===== src/rtl/piso_stream.sv =====
// piso_stream - parametrised parallel-in / serial-out shifter.
//
// A WIDTH-bit word is accepted through a valid/ready load handshake and then
// shifted out one bit per shift_en strobe, MSB- or LSB-first. Completed frames
// are reported by a one-cycle frame_done pulse and a wrapping frame counter.
//
// Optional feature (compile-time macro PISO_STREAM_PARITY_EN): append an even
// parity bit (XOR of all data bits) as an extra shift slot after the data bits.
//
// Handshake: a word transfers on a rising edge where load_valid && load_ready.
// load_ready is combinational and is high in IDLE and on the final shift slot
// of a frame (when shift_en is high), so back-to-back frames run without gaps.
// parallel_in is sampled only on a transfer edge; load_valid while load_ready
// is low is ignored.
//
// Ports:
//   clk          in   rising-edge clock
//   reset        in   synchronous, active-low reset
//   load_valid   in   producer has a word on parallel_in
//   load_ready   out  block can accept a word this cycle
//   parallel_in  in   [WIDTH-1:0] word to serialise
//   shift_en     in   bit-rate strobe, one bit advances per high edge
//   serial_out   out  current serial bit (registered)
//   serial_valid out  serial_out carries a frame bit
//   busy         out  frame in progress
//   frame_done   out  one-cycle pulse after the last slot is shifted out
//   frame_count  out  [CNT_W-1:0] completed frames, wraps modulo 2^CNT_W
module piso_stream #(
   parameter int   WIDTH      = 8,
   parameter bit   MSB_FIRST  = 1'b1,
   parameter logic IDLE_LEVEL = 1'b0,
   parameter int   CNT_W      = 16
) (
   input  logic             clk,
   input  logic             reset,
   input  logic             load_valid,
   output logic             load_ready,
   input  logic [WIDTH-1:0] parallel_in,
   input  logic             shift_en,
   output logic             serial_out,
   output logic             serial_valid,
   output logic             busy,
   output logic             frame_done,
   output logic [CNT_W-1:0] frame_count
);

   localparam int             BCW      = $clog2(WIDTH);
   localparam logic [BCW-1:0] LAST_IDX = BCW'(WIDTH - 1);

   typedef enum logic [1:0] {
      ST_IDLE   = 2'd0,
      ST_SHIFT  = 2'd1,
      ST_PARITY = 2'd2
   } state_t;

   state_t           state_q;
   state_t           state_d;
   logic [WIDTH-1:0] sreg_q;
   logic [BCW-1:0]   cnt_q;
   logic             serial_out_q;
   logic             frame_done_q;
   logic [CNT_W-1:0] frame_count_q;
`ifdef PISO_STREAM_PARITY_EN
   logic             parity_q;
`endif

   logic             advance;    // shift to the next data bit
   logic             to_parity;  // last data bit done, parity slot follows
   logic             frame_end;  // final slot of the frame is shifted out
   logic             load_fire;  // handshake on this edge
   logic [WIDTH-1:0] sreg_next;
   logic             next_bit;

   // The front of the shift register is always the bit currently on
   // serial_out; the bit behind it becomes visible after the next shift.
   assign sreg_next = MSB_FIRST ? {sreg_q[WIDTH-2:0], 1'b0}
                                : {1'b0, sreg_q[WIDTH-1:1]};
   assign next_bit  = MSB_FIRST ? sreg_q[WIDTH-2] : sreg_q[1];

   always_comb begin
      advance    = 1'b0;
      to_parity  = 1'b0;
      frame_end  = 1'b0;
      load_ready = 1'b0;
      load_fire  = 1'b0;
      state_d    = state_q;

      case (state_q)
         ST_SHIFT: begin
            if (shift_en) begin
               if (cnt_q == LAST_IDX) begin
`ifdef PISO_STREAM_PARITY_EN
                  to_parity = 1'b1;
`else
                  frame_end = 1'b1;
`endif
               end else begin
                  advance = 1'b1;
               end
            end
         end
         ST_PARITY: begin
`ifdef PISO_STREAM_PARITY_EN
            frame_end = shift_en;
`else
            // Unreachable without the parity feature; fall back to idle.
            frame_end = 1'b1;
`endif
         end
         default: ;
      endcase

      load_ready = reset & ((state_q == ST_IDLE) | frame_end);
      load_fire  = load_valid & load_ready;

      if (load_fire) begin
         state_d = ST_SHIFT;
      end else if (frame_end) begin
         state_d = ST_IDLE;
      end else if (to_parity) begin
         state_d = ST_PARITY;
      end
   end

   always_ff @(posedge clk) begin
      if (!reset) begin
         state_q       <= ST_IDLE;
         sreg_q        <= '0;
         cnt_q         <= '0;
         serial_out_q  <= IDLE_LEVEL;
         frame_done_q  <= 1'b0;
         frame_count_q <= '0;
`ifdef PISO_STREAM_PARITY_EN
         parity_q      <= 1'b0;
`endif
      end else begin
         state_q      <= state_d;
         frame_done_q <= frame_end;
         if (frame_end) begin
            frame_count_q <= frame_count_q + CNT_W'(1);
         end

         // A load takes priority over the frame-end idle value so that a
         // back-to-back word's first bit follows the previous frame directly.
         if (load_fire) begin
            sreg_q       <= parallel_in;
            cnt_q        <= '0;
            serial_out_q <= MSB_FIRST ? parallel_in[WIDTH-1] : parallel_in[0];
`ifdef PISO_STREAM_PARITY_EN
            parity_q     <= ^parallel_in;
`endif
         end else if (frame_end) begin
            serial_out_q <= IDLE_LEVEL;
         end else if (to_parity) begin
`ifdef PISO_STREAM_PARITY_EN
            serial_out_q <= parity_q;
`endif
         end else if (advance) begin
            sreg_q       <= sreg_next;
            cnt_q        <= cnt_q + BCW'(1);
            serial_out_q <= next_bit;
         end
      end
   end

   assign serial_out   = serial_out_q;
   assign serial_valid = (state_q != ST_IDLE);
   assign busy         = (state_q != ST_IDLE);
   assign frame_done   = frame_done_q;
   assign frame_count  = frame_count_q;

endmodule


===== config.mk =====
export PLATFORM = ihp-sg13g2
export DESIGN_NAME = piso_stream
export DESIGN_NICKNAME = d
export VERILOG_FILES = /design/src/rtl/piso_stream.sv
export SDC_FILE = /design/constraint.sdc
export NUM_CORES = 1
export LEC_CHECK = 0
export BUFFER_PORTS_ARGS = -buffer_cell sg13g2_buf_2
export CAP_MARGIN = 20
export CORE_UTILIZATION = 50
export CTS_BUF_LIST = sg13g2_buf_8
export CTS_CLUSTER_SIZE = 6
export DETAILED_ROUTE_END_ITERATION = 8
export GPL_TIMING_DRIVEN = 0
export PLACE_DENSITY = 0.75
export RECOVER_POWER = 50
export SYNTH_ARGS = -nofsm -noshare
export SYNTH_HDL_FRONTEND = slang
export SYNTH_SLANG_ARGS = --single-unit

===== constraint.sdc =====
create_clock -name clk -period 1.8 [get_ports clk]
set_input_delay 0.18 -clock clk [delete_from_list [all_inputs] [get_ports clk]]
set_output_delay 0.18 -clock clk [all_outputs]
set_load 0.02 [all_outputs]

Word level (Yosys, flattened, before mapping)
Index checks and enable logic that the tools add are counted.
- register bits after elaboration: 29
- bits in latches: 0
- memory bits (writable): 0
- memory bits (read-only): 0
- input bits: 12
- output and inout bits: 21
- memories: 0
- $add $sub $neg: 2
- $mul: 0
- div/mod/pow operators: 0
- $lt $le $gt $ge: 0
- eq/ne operators: 2
- shift operators: 0
- mux-type cells: 14
- bitwise gates (word level): 5
- reduce and logical (&&, ||, !) cells: 7
- operator list (cell ; number):
    7-bit 2-to-1 mux ; 3
    16-bit by 1-bit adder with 16-bit output (second input constant) ; 1
    1-bit 2-to-1 mux ; 11
    2-bit AND reduction ; 2
    2-bit nonzero test ; 2
    3-bit by 1-bit adder with 3-bit output (second input constant) ; 1
    3-bit == test (second input constant) ; 1
    3-bit nonzero test ; 1
    1-bit bitwise AND ; 2
    2-bit logical NOT ; 1
    2-bit by 1-bit inequality test with 1-bit output (second input constant) ; 1
    1-bit NOT ; 2
    2-bit OR reduction ; 1
    1-bit OR ; 1

Depth between registers and ports, before layout
Gate-level depths: netlist of the first run.
- depth after elaboration: 9
- depth in mapped cells: 6
- gate-level depth less buffers: 4

Worst setup path before layout of the first run
Ideal clock, no wire load.
- path type: register to register
- start: reg state_q[0]
- end: reg frame_count_q[15], in the netlist frame_count[15]
- setup time: 0.122 ns
- arrival time: 0.950 ns
- setup slack: 0.728 ns
- stages on the path, launching flop included: 6
- period minus slack after synthesis: 1.072 ns
- cells stage by stage: dfrbpq_1 and4_1 buf_2 nand2_2 nor3_1 mux2_1
- cells in the longest elaborated chain, start to end: 1
- ends and longest elaborated chain (element ; RTL line ; source):
    start: declaration ; 56 ; state_t state_q;
    start signal: assignment ; 137 ; state_q <= state_d;
    1-bit 2-to-1 mux ; 88 ; case (state_q)
    end signal: assignment ; 140 ; frame_count_q <= frame_count_q + CNT_W'(1);
    end: declaration ; 62 ; logic [CNT_W-1:0] frame_count_q;
No other way between the ends.
A chain may end at the register's enable or synchronous reset.

Worst setup path after layout of the first run
- start: reg cnt_q[0]
- end: reg frame_count_q[15], in the netlist frame_count[15]
- cells in the longest elaborated chain, start to end: 4
- ends and longest elaborated chain (element ; RTL line ; source):
    start: declaration ; 59 ; logic [BCW-1:0] cnt_q;
    start signal: assignment ; 160 ; cnt_q <= cnt_q + BCW'(1);
    3-bit == test ; 91 ; if (cnt_q == LAST_IDX) begin
    1-bit 2-to-1 mux ; 91 ;
    1-bit 2-to-1 mux ; 90 ; if (shift_en) begin
    1-bit 2-to-1 mux ; 88 ;
No other way between the ends.

==> out/metrics.cfg, run 1 <==
[setup_path]
critical_path.max_fanout = 8
worst_r2r_startpoint = cnt_q[0]$_SDFFE_PP0P_
r2r_setup_slack_ns = 0.49
critPathRequiredTime_ns = 1.85
most_prevalent_standard_cell_on_the_critical_path = sg13g2_buf_1
worstRegToRegCells = 6
cp_slowest_stage_delay_ns = 0.19
path_class = reg2reg
cp_data_arrival_time_ns = 1.36
timing.rr.end = frame_count[15]$_SDFFE_PN0P_
path_cells = buf_1 > and4_1 > buf_1 > nand2_1 > nor3_1 > mux2_1
critical_path.endpoint_type = register
setup.worst_path.start_class = register
crit_path_top_delay_cell = sg13g2_nand2_1

[logic_synthesis]
synth_ff_type = sg13g2_dfrbpq_1
post_synth_most_frequent_cells = sg13g2_dfrbpq_1 (29), sg13g2_nor2_1 (18), sg13g2_a21oi_1 (17)
synth.most_common_cell = sg13g2_dfrbpq_1
number_of_synthesized_register_bits = 29
yosys.cell_types.count = 27
synthesis.yosys.warnings = 1
synth.avg_cell_area_sq_um = 17.1
yosys.area.top_type = sg13g2_dfrbpq_1
post-synth-top-area-fraction = 0.526
synth_seq_area_share = 0.526
syn_inst = 158
synth_top_cells_by_area = sg13g2_dfrbpq_1 (53%), sg13g2_a21oi_1 (5.7%), sg13g2_nor2_1 (4.8%), sg13g2_o21ai_1 (4.7%), sg13g2_nand4_1 (3.6%)
total_standard_cell_area_after_synthesis_sq_um = 2700

[place]
preCtsSetupSlack_ns = 0.503
globalplace.congestion = 0.493
area_after_detailed_placement_sq_um = 3240
place_hpwl_um = 3900
io_buffers = 31
dp.cells = 224

[timing]
final.setup.tns_ns = 0
rsz_0062_raised_after_global_routing = false
max_slew.worst_pin.slew_ns = 0.347
timing_hold_violations_final = 0
timing.final.setup_violations = 0
clock.fmax_ghz = 0.761
layout_min_cycle_time_ns = 1.31
final_max_slew_viol_count = 0
post-route-worst-setup-slack_ns = 0.487
clock_skew_ns = 0.00266
final_min_period_over_clock_period = 0.730
drv_fanout = 0
worst_slew_slack_as_a_fraction_of_its_limit = 0.862

[clock_tree]
clock_tree.htree_level_count = 3
number_of_buffers_added_to_fix_hold_violations_after_cts = 0
ctsLongestPathBuffers = 2
cts_resized = 0
cts_tree = done
cell_chosen_for_the_clock_root = sg13g2_buf_8
clkLatencyLatePin_ns = 0.17
clock_sink_count = 29
path_clk_slew_ns = 0.02
cts_inserted_buffers = 9
postCtsSetupRepairBufs = 0

[detailed_routing]
metal4_wirelength_um = 109
detail_route.vias_per_cell = 5.59
drt-wirelength-per-cell_um = 20.8
top_layer_used = Metal4
final_antenna_net_count = 0
wl_metal3_um = 2060
dr_total_vias = 1320
drc_errors_left = 0
detail_route.first_pass.iterations = 4
drt_first_iter_violations = 48
wl_um = 4910
detail_route.wirelength.metal2_um = 2750

[die]
floorplan.rows = 19
fp.coreArea_sq_um = 5240
ioPinCount = 33
die_w_um = 109
floorplan.initialDensity = 0.516
floorplan.tapcells = 0
die-height_um = 109
design.die.area_sq_um = 11800

[power]
vdd_drop_max_mv = 4.05
report.power.total_mw = 1.53
total_leakage_power_nw = 129
power-per-cell-area_nw_per_um2 = 448

[layout]
number_of_nets_in_the_layout = 247
drive_gt1_frac = 0.0975
area_growth_from_synthesis_to_layout_pct = 26.7
stdcell_area_sq_um = 3430
num-fill-cells = 270
antenna-diode-count = 0
finish.cell_count_without_fillers = 236

[min_path]
whs_path_depth = 3
hold-path-endpoint = sreg_q[5]$_SDFFE_PN0P_
holdCritPathClass = in2reg
worstHoldStart = reset

[grt]
grt_remaining_overflow = 0
grtUsageTotal = 0.0636
antenna_found_initial = 0
maximum_number_of_pins_on_one_net_before_global_route_repair = 9
first_global_vias = 1325
grt_pass1_wl_um = 8240

[flow_run]
max_cap_viol_count = 0

[run_status]
status = finished clean

==> power breakdown <==
part / total [mW] / switching [mW] / internal [mW]
Clock: 0.563 / 0.192 / 0.371
Sequential: 0.898 / 0.00545 / 0.893
Combinational: 0.0726 / 0.0436 / 0.0290
==> area by class of cell <==
class | instances | area (sq um) | share of cell area
plain buffers | 10 | 98.0 | 0.0286
clock inverters | 3 | 16.3 | 0.00477
flip-flops and latches | 29 | 1420 | 0.415
clock buffers | 9 | 212 | 0.0620
tie cells | 29 | 210 | 0.0614
repair buffers | 38 | 296 | 0.0863
multi-input cells | 113 | 1140 | 0.334
inverters | 5 | 27.2 | 0.00794
==> state kept, by name, summed over array words and instances, names as in the netlist <==
name         cells
frame_count     16
sreg_q           7
cnt_q            3
frame_done       1
serial_out       1
state_q          1
==> worst max-delay path by stage <==
stage                                 start                           end  slack [ns]
finish                cnt_q[0]$_SDFFE_PP0P_  frame_count[15]$_SDFFE_PN0P_        0.49
global placement    state_q[0]$_SDFFE_PN0P_  frame_count[10]$_SDFFE_PN0P_        0.67
floorplan           state_q[0]$_SDFFE_PN0P_  frame_count[15]$_SDFFE_PN0P_        0.73
detailed placement    cnt_q[0]$_SDFFE_PP0P_        sreg_q[5]$_SDFFE_PN0P_        0.50
CTS                   cnt_q[0]$_SDFFE_PP0P_        sreg_q[5]$_SDFFE_PN0P_        0.50
global route          cnt_q[0]$_SDFFE_PP0P_        sreg_q[5]$_SDFFE_PN0P_        0.41
==> layout by cell type, fill, tap and decap left out, types with 7 or more instances in the layout <==
| master | instances |
|---|---|
| sg13g2_buf_1 | 34 |
| sg13g2_nand4_1 | 9 |
| sg13g2_buf_8 | 10 |
| sg13g2_dfrbpq_1 | 29 |
| sg13g2_nor2_1 | 18 |
| sg13g2_tiehi | 29 |
| sg13g2_buf_2 | 12 |
| sg13g2_o21ai_1 | 14 |
| sg13g2_a21oi_1 | 17 |
| sg13g2_nand2_1 | 7 |
| sg13g2_inv_1 | 8 |
| sg13g2_nand3_1 | 8 |
==> cell families (layout without fill, tap and decap cells) <==
logic type / after synthesis / in the layout / synth area share
xor+xnor: 12 / 12 / 0.0644
simple gates: 66 / 66 / 0.237
other cells: 1 / 29 / 0.00268
compound gates: 34 / 34 / 0.117
flops: 29 / 29 / 0.526
buf+inv: 15 / 65 / 0.0470
mux: 1 / 1 / 0.00671
==> per-layer routing <==
layer   vias up  track usage
Metal1      711            -
Metal2      579        0.177
Metal3       30       0.0898
Metal4        0            0
Metal5        -            0
==> per-stage QoR <==
stage	hold WS, ns	utilization
CTS	0.177	0.662
finish	0.182	0.654
detailed placement	0.297	0.618
floorplan	0.275	-
global placement	0.293	0.608
global route	0.185	0.654
==> worst max-delay path: cells and delay by family, from the launching register on <==
family        cells  cell delay [ns]
buf+inv           2             0.28
simple gates      3             0.55
mux               1             0.19
flops             1             0.18
Power figures use the tool's default switching activity.
==> run 2: changes to the inputs <==
--- a/config.mk
+++ b/config.mk
@@ -12,7 +12,7 @@
 export CTS_CLUSTER_SIZE = 6
 export DETAILED_ROUTE_END_ITERATION = 8
 export GPL_TIMING_DRIVEN = 0
-export PLACE_DENSITY = 0.75
+export PLACE_DENSITY = 0.78
 export RECOVER_POWER = 50
 export SYNTH_ARGS = -nofsm -noshare
 export SYNTH_HDL_FRONTEND = slang
==> constraint.sdc (replaced) <==
create_clock -name clk -period 1.1 [get_ports clk]
set_input_delay 0.11 -clock clk [delete_from_list [all_inputs] [get_ports clk]]
set_output_delay 0.11 -clock clk [all_outputs]
set_load 0.02 [all_outputs]
==> run 2 against run 1 <==
- count of clock-buffer cells in the layout unchanged
- critical path depth increased by 1
- sequential cell count unchanged
- via count increased by 5.4%
- cell count increased by 4.7%
- power increased by 65%
==> out/metrics.cfg, run 2 (synthesis results as in run 1) <==
[die]
floorplan.initialDensity = 0.516  ; unchanged
floorplan.tapcells = 0  ; unchanged
fp.coreArea_sq_um = 5240  ; unchanged
ioPinCount = 33  ; unchanged
die_w_um = 109  ; unchanged
die-height_um = 109  ; unchanged
floorplan.rows = 19  ; unchanged
design.die.area_sq_um = 11800  ; unchanged

[timing]
final_min_period_over_clock_period = 0.974  ; was 0.730
layout_min_cycle_time_ns = 1.07  ; was 1.31 ns
clock_skew_ns = 0.00404  ; was 0.00266 ns
timing_hold_violations_final = 0  ; unchanged
timing.final.setup_violations = 0  ; unchanged
post-route-worst-setup-slack_ns = 0.0290  ; was 0.487 ns
clock.fmax_ghz = 0.934  ; was 0.761 GHz
worst_slew_slack_as_a_fraction_of_its_limit = 0.895  ; was 0.862
final.setup.tns_ns = 0  ; unchanged
final_max_slew_viol_count = 0  ; unchanged
drv_fanout = 0  ; unchanged
max_slew.worst_pin.slew_ns = 0.264  ; was 0.347 ns

[layout]
leading_cell_types_in_the_layout_fill_and_taps_excluded = sg13g2_buf_1 (34), sg13g2_tiehi (29), sg13g2_dfrbpq_1 (19)  ; was sg13g2_buf_1 (34), sg13g2_dfrbpq_1 (29), sg13g2_tiehi (29)
largest_reg_flops = 16  ; unchanged
drive_gt1_frac = 0.206  ; was 0.0975
antenna-diode-count = 0  ; unchanged
mostFrequentLayoutCell = sg13g2_buf_1  ; unchanged
area_growth_from_synthesis_to_layout_pct = 35.1  ; was 26.7%
num-fill-cells = 267  ; was 270
number_of_nets_in_the_layout = 258  ; was 247
finish.cell_count_without_fillers = 247  ; was 236
finalCoreUtilization = 0.697  ; was 0.654

[detailed_routing]
wl_um = 5430  ; was 4910 um
detail_route.first_pass.iterations = 4  ; unchanged
final_antenna_net_count = 0  ; unchanged
drt-wirelength-per-cell_um = 22.0  ; was 20.8 um
drc_errors_left = 0  ; unchanged
dr_total_vias = 1391  ; was 1320
detail_route.vias_per_cell = 5.63  ; was 5.59
drt_first_iter_violations = 81  ; was 48

[clock_tree]
number_of_buffers_added_to_fix_hold_violations_after_cts = 0  ; unchanged
clkLatencyLatePin_ns = 0.17  ; about the same
ctsLongestPathBuffers = 2  ; unchanged
path_clk_slew_ns = 0.03  ; was 0.02 ns
cts_inserted_buffers = 9  ; unchanged
clock_sink_count = 29  ; unchanged
cell_chosen_for_the_clock_root = sg13g2_buf_8  ; unchanged
clock_tree.htree_level_count = 3  ; unchanged
cts_tree = done  ; unchanged

[grt]
use_metal2 = 0.178  ; was 0.177
grtUsagemetal3 = 0.0967  ; was 0.0898
global_route.peak_usage_layer = Metal2  ; unchanged
antenna_found_initial = 0  ; unchanged
first_global_vias = 1359  ; was 1325
grt_pass1_wl_um = 8360  ; was 8240 um
gr-usage-metal4 = 0.00122  ; was 0
grtUsageTotal = 0.0660  ; was 0.0636
maximum_number_of_pins_on_one_net_before_global_route_repair = 9  ; unchanged
grt_remaining_overflow = 0  ; unchanged

[setup_path]
setup.worst_path.start_class = register  ; unchanged
critical_path.endpoint_type = register  ; unchanged
cp_data_arrival_time_ns = 1.11  ; was 1.36 ns
critPathRequiredTime_ns = 1.14  ; was 1.85 ns
critical_path.max_fanout = 8  ; unchanged
path_class = reg2reg  ; unchanged

[place]
place_hpwl_um = 3850  ; was 3900 um
preCtsSetupSlack_ns = -0.192  ; was 0.503 ns
io_buffers = 31  ; unchanged
globalplace.congestion = 0.491  ; was 0.493
dp.cells = 224  ; unchanged

[power]
power-per-cell-area_nw_per_um2 = 691  ; was 448 nW/um^2
total_leakage_power_nw = 117  ; was 129 nW
vdd_drop_max_mv = 5.64  ; was 4.05 mV

[run_status]
status = finished clean  ; unchanged

[flow_run]
max_cap_viol_count = 0  ; unchanged

[min_path]
holdCritPathClass = in2reg  ; unchanged

-- run 2: path summary, 6_finish.rpt --
path | endpoint | from | cells after the start | slack, ns
worst max-delay path | frame_count[13]$_SDFFE_PN0P_ | cnt_q[0]$_SDFFE_PP0P_ | 7 | 0.03
worst max register to register | frame_count[13]$_SDFFE_PN0P_ | cnt_q[0]$_SDFFE_PP0P_ | 7 | 0.03
worst min register to register | sreg_q[2]$_SDFFE_PN0P_ | sreg_q[2]$_SDFFE_PN0P_ | 2 | 0.30
worst min-delay path | sreg_q[5]$_SDFFE_PN0P_ | reset | 3 | 0.11
-- run 2: worst max-delay path: stages (launching register included) --
cell and delay, ns:
sg13g2_dfrbpq_2 0.19, sg13g2_buf_8 0.08, sg13g2_and4_1 0.14, sg13g2_buf_2 0.12
sg13g2_nand2_2 0.11, sg13g2_buf_1 0.11, sg13g2_o21ai_1 0.12, sg13g2_a21oi_1 0.09
-- run 2: timing repair --
action | CTS | global route
endpoints found under the setup margin | 18 | 19
resized for setup | 7 | 21
setup buffers | 4 | 9
pin swaps | 6 | 6
-- run 2: layer usage --
| metal | vias to the layer above | wire length (um) |
|---|---|---|
| Metal1 | 735 | - |
| Metal2 | 613 | 3090 |
| Metal3 | 43 | 2090 |
| Metal4 | 0 | 249 |
| Metal5 | - | 0 |
-- run 2: power breakdown --
part	switching (mW)	internal [mW]	total, mW
clock	0.314	0.606	0.920
sequential	0.00963	1.46	1.47
combinational	0.0735	0.0584	0.132
total	0.397	2.13	2.53
-- run 2: area by class of cell --
| type | instances | area (sq um) | area share |
|---|---|---|---|
| buffer | 9 | 92.5 | 0.0253 |
| timing repair buffer | 50 | 461 | 0.126 |
| clock inverter | 3 | 16.3 | 0.00447 |
| clock buffer | 9 | 212 | 0.0581 |
| sequential | 29 | 1440 | 0.394 |
| multi-input combinational | 113 | 1190 | 0.327 |
| tie | 29 | 210 | 0.0576 |
| inverter | 5 | 27.2 | 0.00745 |
-- run 2: through the flow --
stage	power, mW	hold WS (ns)	instance area (sq um)
2_1_floorplan	1.56	0.205	2910
3_3_place_gp	1.59	0.276	3190
3_5_place_dp	1.60	0.276	3240
4_1_cts	2.54	0.0982	3540
5_1_grt	2.61	0.105	3650
6_report	2.53	0.108	3650
==> run 3: changes to the inputs <==
--- a/config.mk
+++ b/config.mk
@@ -7,12 +7,12 @@
 export LEC_CHECK = 0
 export BUFFER_PORTS_ARGS = -buffer_cell sg13g2_buf_2
 export CAP_MARGIN = 20
-export CORE_UTILIZATION = 50
+export CORE_UTILIZATION = 51
 export CTS_BUF_LIST = sg13g2_buf_8
 export CTS_CLUSTER_SIZE = 6
 export DETAILED_ROUTE_END_ITERATION = 8
 export GPL_TIMING_DRIVEN = 0
-export PLACE_DENSITY = 0.78
+export PLACE_DENSITY = 0.79
 export RECOVER_POWER = 50
 export SYNTH_ARGS = -nofsm -noshare
 export SYNTH_HDL_FRONTEND = slang
==> run 3 against run 2 <==
- wire length increased by 5.6%
- cell area increased by 1.6%
- via count increased by 5.4%
- largest cell class unchanged
==> out/metrics.cfg, run 3 (synthesis results as in run 1) <==
[run_status]
status = finished clean  ; unchanged

[clock_tree]
cts_inserted_buffers = 9  ; unchanged
cell_chosen_for_the_clock_root = sg13g2_buf_8  ; unchanged
clock_sink_count = 29  ; unchanged
clock_tree.htree_level_count = 3  ; unchanged
cts_tree = done  ; unchanged
path_clk_slew_ns = 0.03  ; about the same
ctsLongestPathBuffers = 2  ; unchanged
number_of_buffers_added_to_fix_hold_violations_after_cts = 0  ; unchanged
clkLatencyLatePin_ns = 0.17  ; about the same

[power]
power-per-cell-area_nw_per_um2 = 685  ; was 691 nW/um^2
report.power.total_mw = 2.54  ; was 2.53 mW
total_leakage_power_nw = 98.6  ; was 117 nW
vdd_drop_max_mv = 4.90  ; was 5.64 mV

[die]
floorplan.rows = 18  ; was 19
ioPinCount = 33  ; unchanged
design.die.area_sq_um = 11600  ; was 11800 sq um
fp.coreArea_sq_um = 4930  ; was 5240 sq um
die-height_um = 108  ; was 109 um
floorplan.tapcells = 0  ; unchanged
die_w_um = 108  ; was 109 um
floorplan.initialDensity = 0.548  ; was 0.516

[place]
io_buffers = 31  ; unchanged
place_hpwl_um = 4020  ; was 3850 um
globalplace.congestion = 0.508  ; was 0.491

[detailed_routing]
drt_first_iter_violations = 92  ; was 81
wl_um = 5730  ; was 5430 um
detail_route.vias_per_cell = 5.73  ; was 5.63
drt-wirelength-per-cell_um = 22.4  ; was 22.0 um
detail_route.first_pass.iterations = 4  ; unchanged
drc_errors_left = 0  ; unchanged
dr_total_vias = 1466  ; was 1391
final_antenna_net_count = 0  ; unchanged

[timing]
max_slew.worst_pin.slew_ns = 0.218  ; was 0.264 ns
clock.fmax_ghz = 0.913  ; was 0.934 GHz
timing_hold_violations_final = 0  ; unchanged
worst_slew_slack_as_a_fraction_of_its_limit = 0.913  ; was 0.895
final_max_slew_viol_count = 0  ; unchanged
layout_min_cycle_time_ns = 1.10  ; was 1.07 ns
clock_skew_ns = 0.00460  ; was 0.00404 ns
final.setup.tns_ns = 0  ; unchanged
drv_fanout = 0  ; unchanged
final_min_period_over_clock_period = 0.996  ; was 0.974
timing.final.setup_violations = 0  ; unchanged
rsz_0062_raised_after_global_routing = true

[layout]
drive_gt1_frac = 0.191  ; was 0.206
area_growth_from_synthesis_to_layout_pct = 37.2  ; was 35.1%
largest_reg_flops = 16  ; unchanged
number_of_nets_in_the_layout = 267  ; was 258
leading_cell_types_in_the_layout_fill_and_taps_excluded = sg13g2_buf_1 (44), sg13g2_tiehi (29), sg13g2_dfrbpq_1 (20)  ; was sg13g2_buf_1 (34), sg13g2_tiehi (29), sg13g2_dfrbpq_1 (19)
finalCoreUtilization = 0.752  ; was 0.697
antenna-diode-count = 0  ; unchanged
mostFrequentLayoutCell = sg13g2_buf_1  ; unchanged
num-fill-cells = 226  ; was 267

[setup_path]
cp_slowest_stage_delay_ns = 0.20  ; was 0.19 ns
critical_path.startpoint = cnt_q[0]$_SDFFE_PP0P_  ; unchanged
cp_data_arrival_time_ns = 1.12  ; was 1.11 ns
critPathRequiredTime_ns = 1.12  ; was 1.14 ns
setup.worst_path.start_class = register  ; unchanged
worst_r2r_startpoint = cnt_q[0]$_SDFFE_PP0P_  ; unchanged
critical_path.max_fanout = 7  ; was 8
crit_path_top_delay_cell = sg13g2_dfrbpq_2  ; unchanged
critical_path.endpoint_type = register  ; unchanged
path_cells = buf_8 > and4_1 > buf_2 > nand2_2 > buf_1 > or3_1 > a21oi_1  ; was buf_8 > and4_1 > buf_2 > nand2_2 > buf_1 > o21ai_1 > a21oi_1
path_class = reg2reg  ; unchanged

[grt]
use_metal2 = 0.191  ; was 0.178
first_global_vias = 1386  ; was 1359
grtUsagemetal3 = 0.0998  ; was 0.0967
grtUsageTotal = 0.0699  ; was 0.0660
grt_pass1_wl_um = 8660  ; was 8360 um
grt_remaining_overflow = 0  ; unchanged
antenna_found_initial = 0  ; unchanged
gr-usage-metal4 = 0  ; was 0.00122
global_route.peak_usage_layer = Metal2  ; unchanged
maximum_number_of_pins_on_one_net_before_global_route_repair = 9  ; unchanged

[min_path]
worstHoldStart = parallel_in[0]  ; was reset
holdCritPathClass = in2reg  ; unchanged

[flow_run]
max_cap_viol_count = 0  ; unchanged

run 3: cell types whose count changed in the layout (fill, tap and decap cells not counted), sizes merged:
cell | before | now
buf | 68 | 77
run 3: per-layer routing:
layer	up-vias	wire (um)
Metal5	-	0
Metal4	0	285
Metal3	61	2290
Metal2	651	3160
Metal1	754	-
run 3: final cells by class:
class	count	area [sq um]	share of cell area
Clock buffer	9	212	0.0572
Multi-Input combinational cell	113	1170	0.316
Timing Repair Buffer	60	555	0.150
Clock inverter	3	16.3	0.00440
Buffer	8	78.0	0.0210
Inverter	5	27.2	0.00733
Tie cell	29	210	0.0567
Sequential cell	29	1440	0.387
run 3: final timing paths:
path	to	slack, ns	depth (start not counted)
setup / recovery	frame_count[12]$_SDFFE_PN0P_	0.005	7
hold / removal	sreg_q[0]$_SDFFE_PN0P_	0.12	3
setup reg to reg	frame_count[12]$_SDFFE_PN0P_	0.005	7
hold reg to reg	sreg_q[0]$_SDFFE_PN0P_	0.31	2
run 3: stage by stage:
step | hold WS, ns | setup slack (ns) | std cells | instance area (sq um)
final | 0.121 | 0.00452 | 256 | 3710
after global routing | 0.120 | -0.0381 | 256 | 3710
after CTS | 0.112 | -0.0313 | 241 | 3550
after detailed placement | 0.283 | -0.251 | 224 | 3240
after global placement | 0.278 | -0.0230 | 217 | 3190
after floorplan | 0.205 | 0.0283 | 186 | 2910
run 3: critical path: cells and delay by family (launching register included):
family                 cells  cell delay (ns)
buffers and inverters      3             0.28
DFF                        1             0.20
AOI/OAI and AO/OA          1             0.10
and+or+nand+nor            3             0.38
run 3: what timing repair did:
action                     in CTS  in global routing
setup buffers                   5                 17
pin swaps                       5                 12
resized for setup               9                 18
setup endpoints to repair      19                 15
run 3: report_power, final:
part           total [mW]  switching [mW]  internal [mW]
Sequential           1.47         0.00955           1.46
Clock               0.923           0.316          0.607
Combinational       0.147          0.0826         0.0645
Total                2.54           0.408           2.13
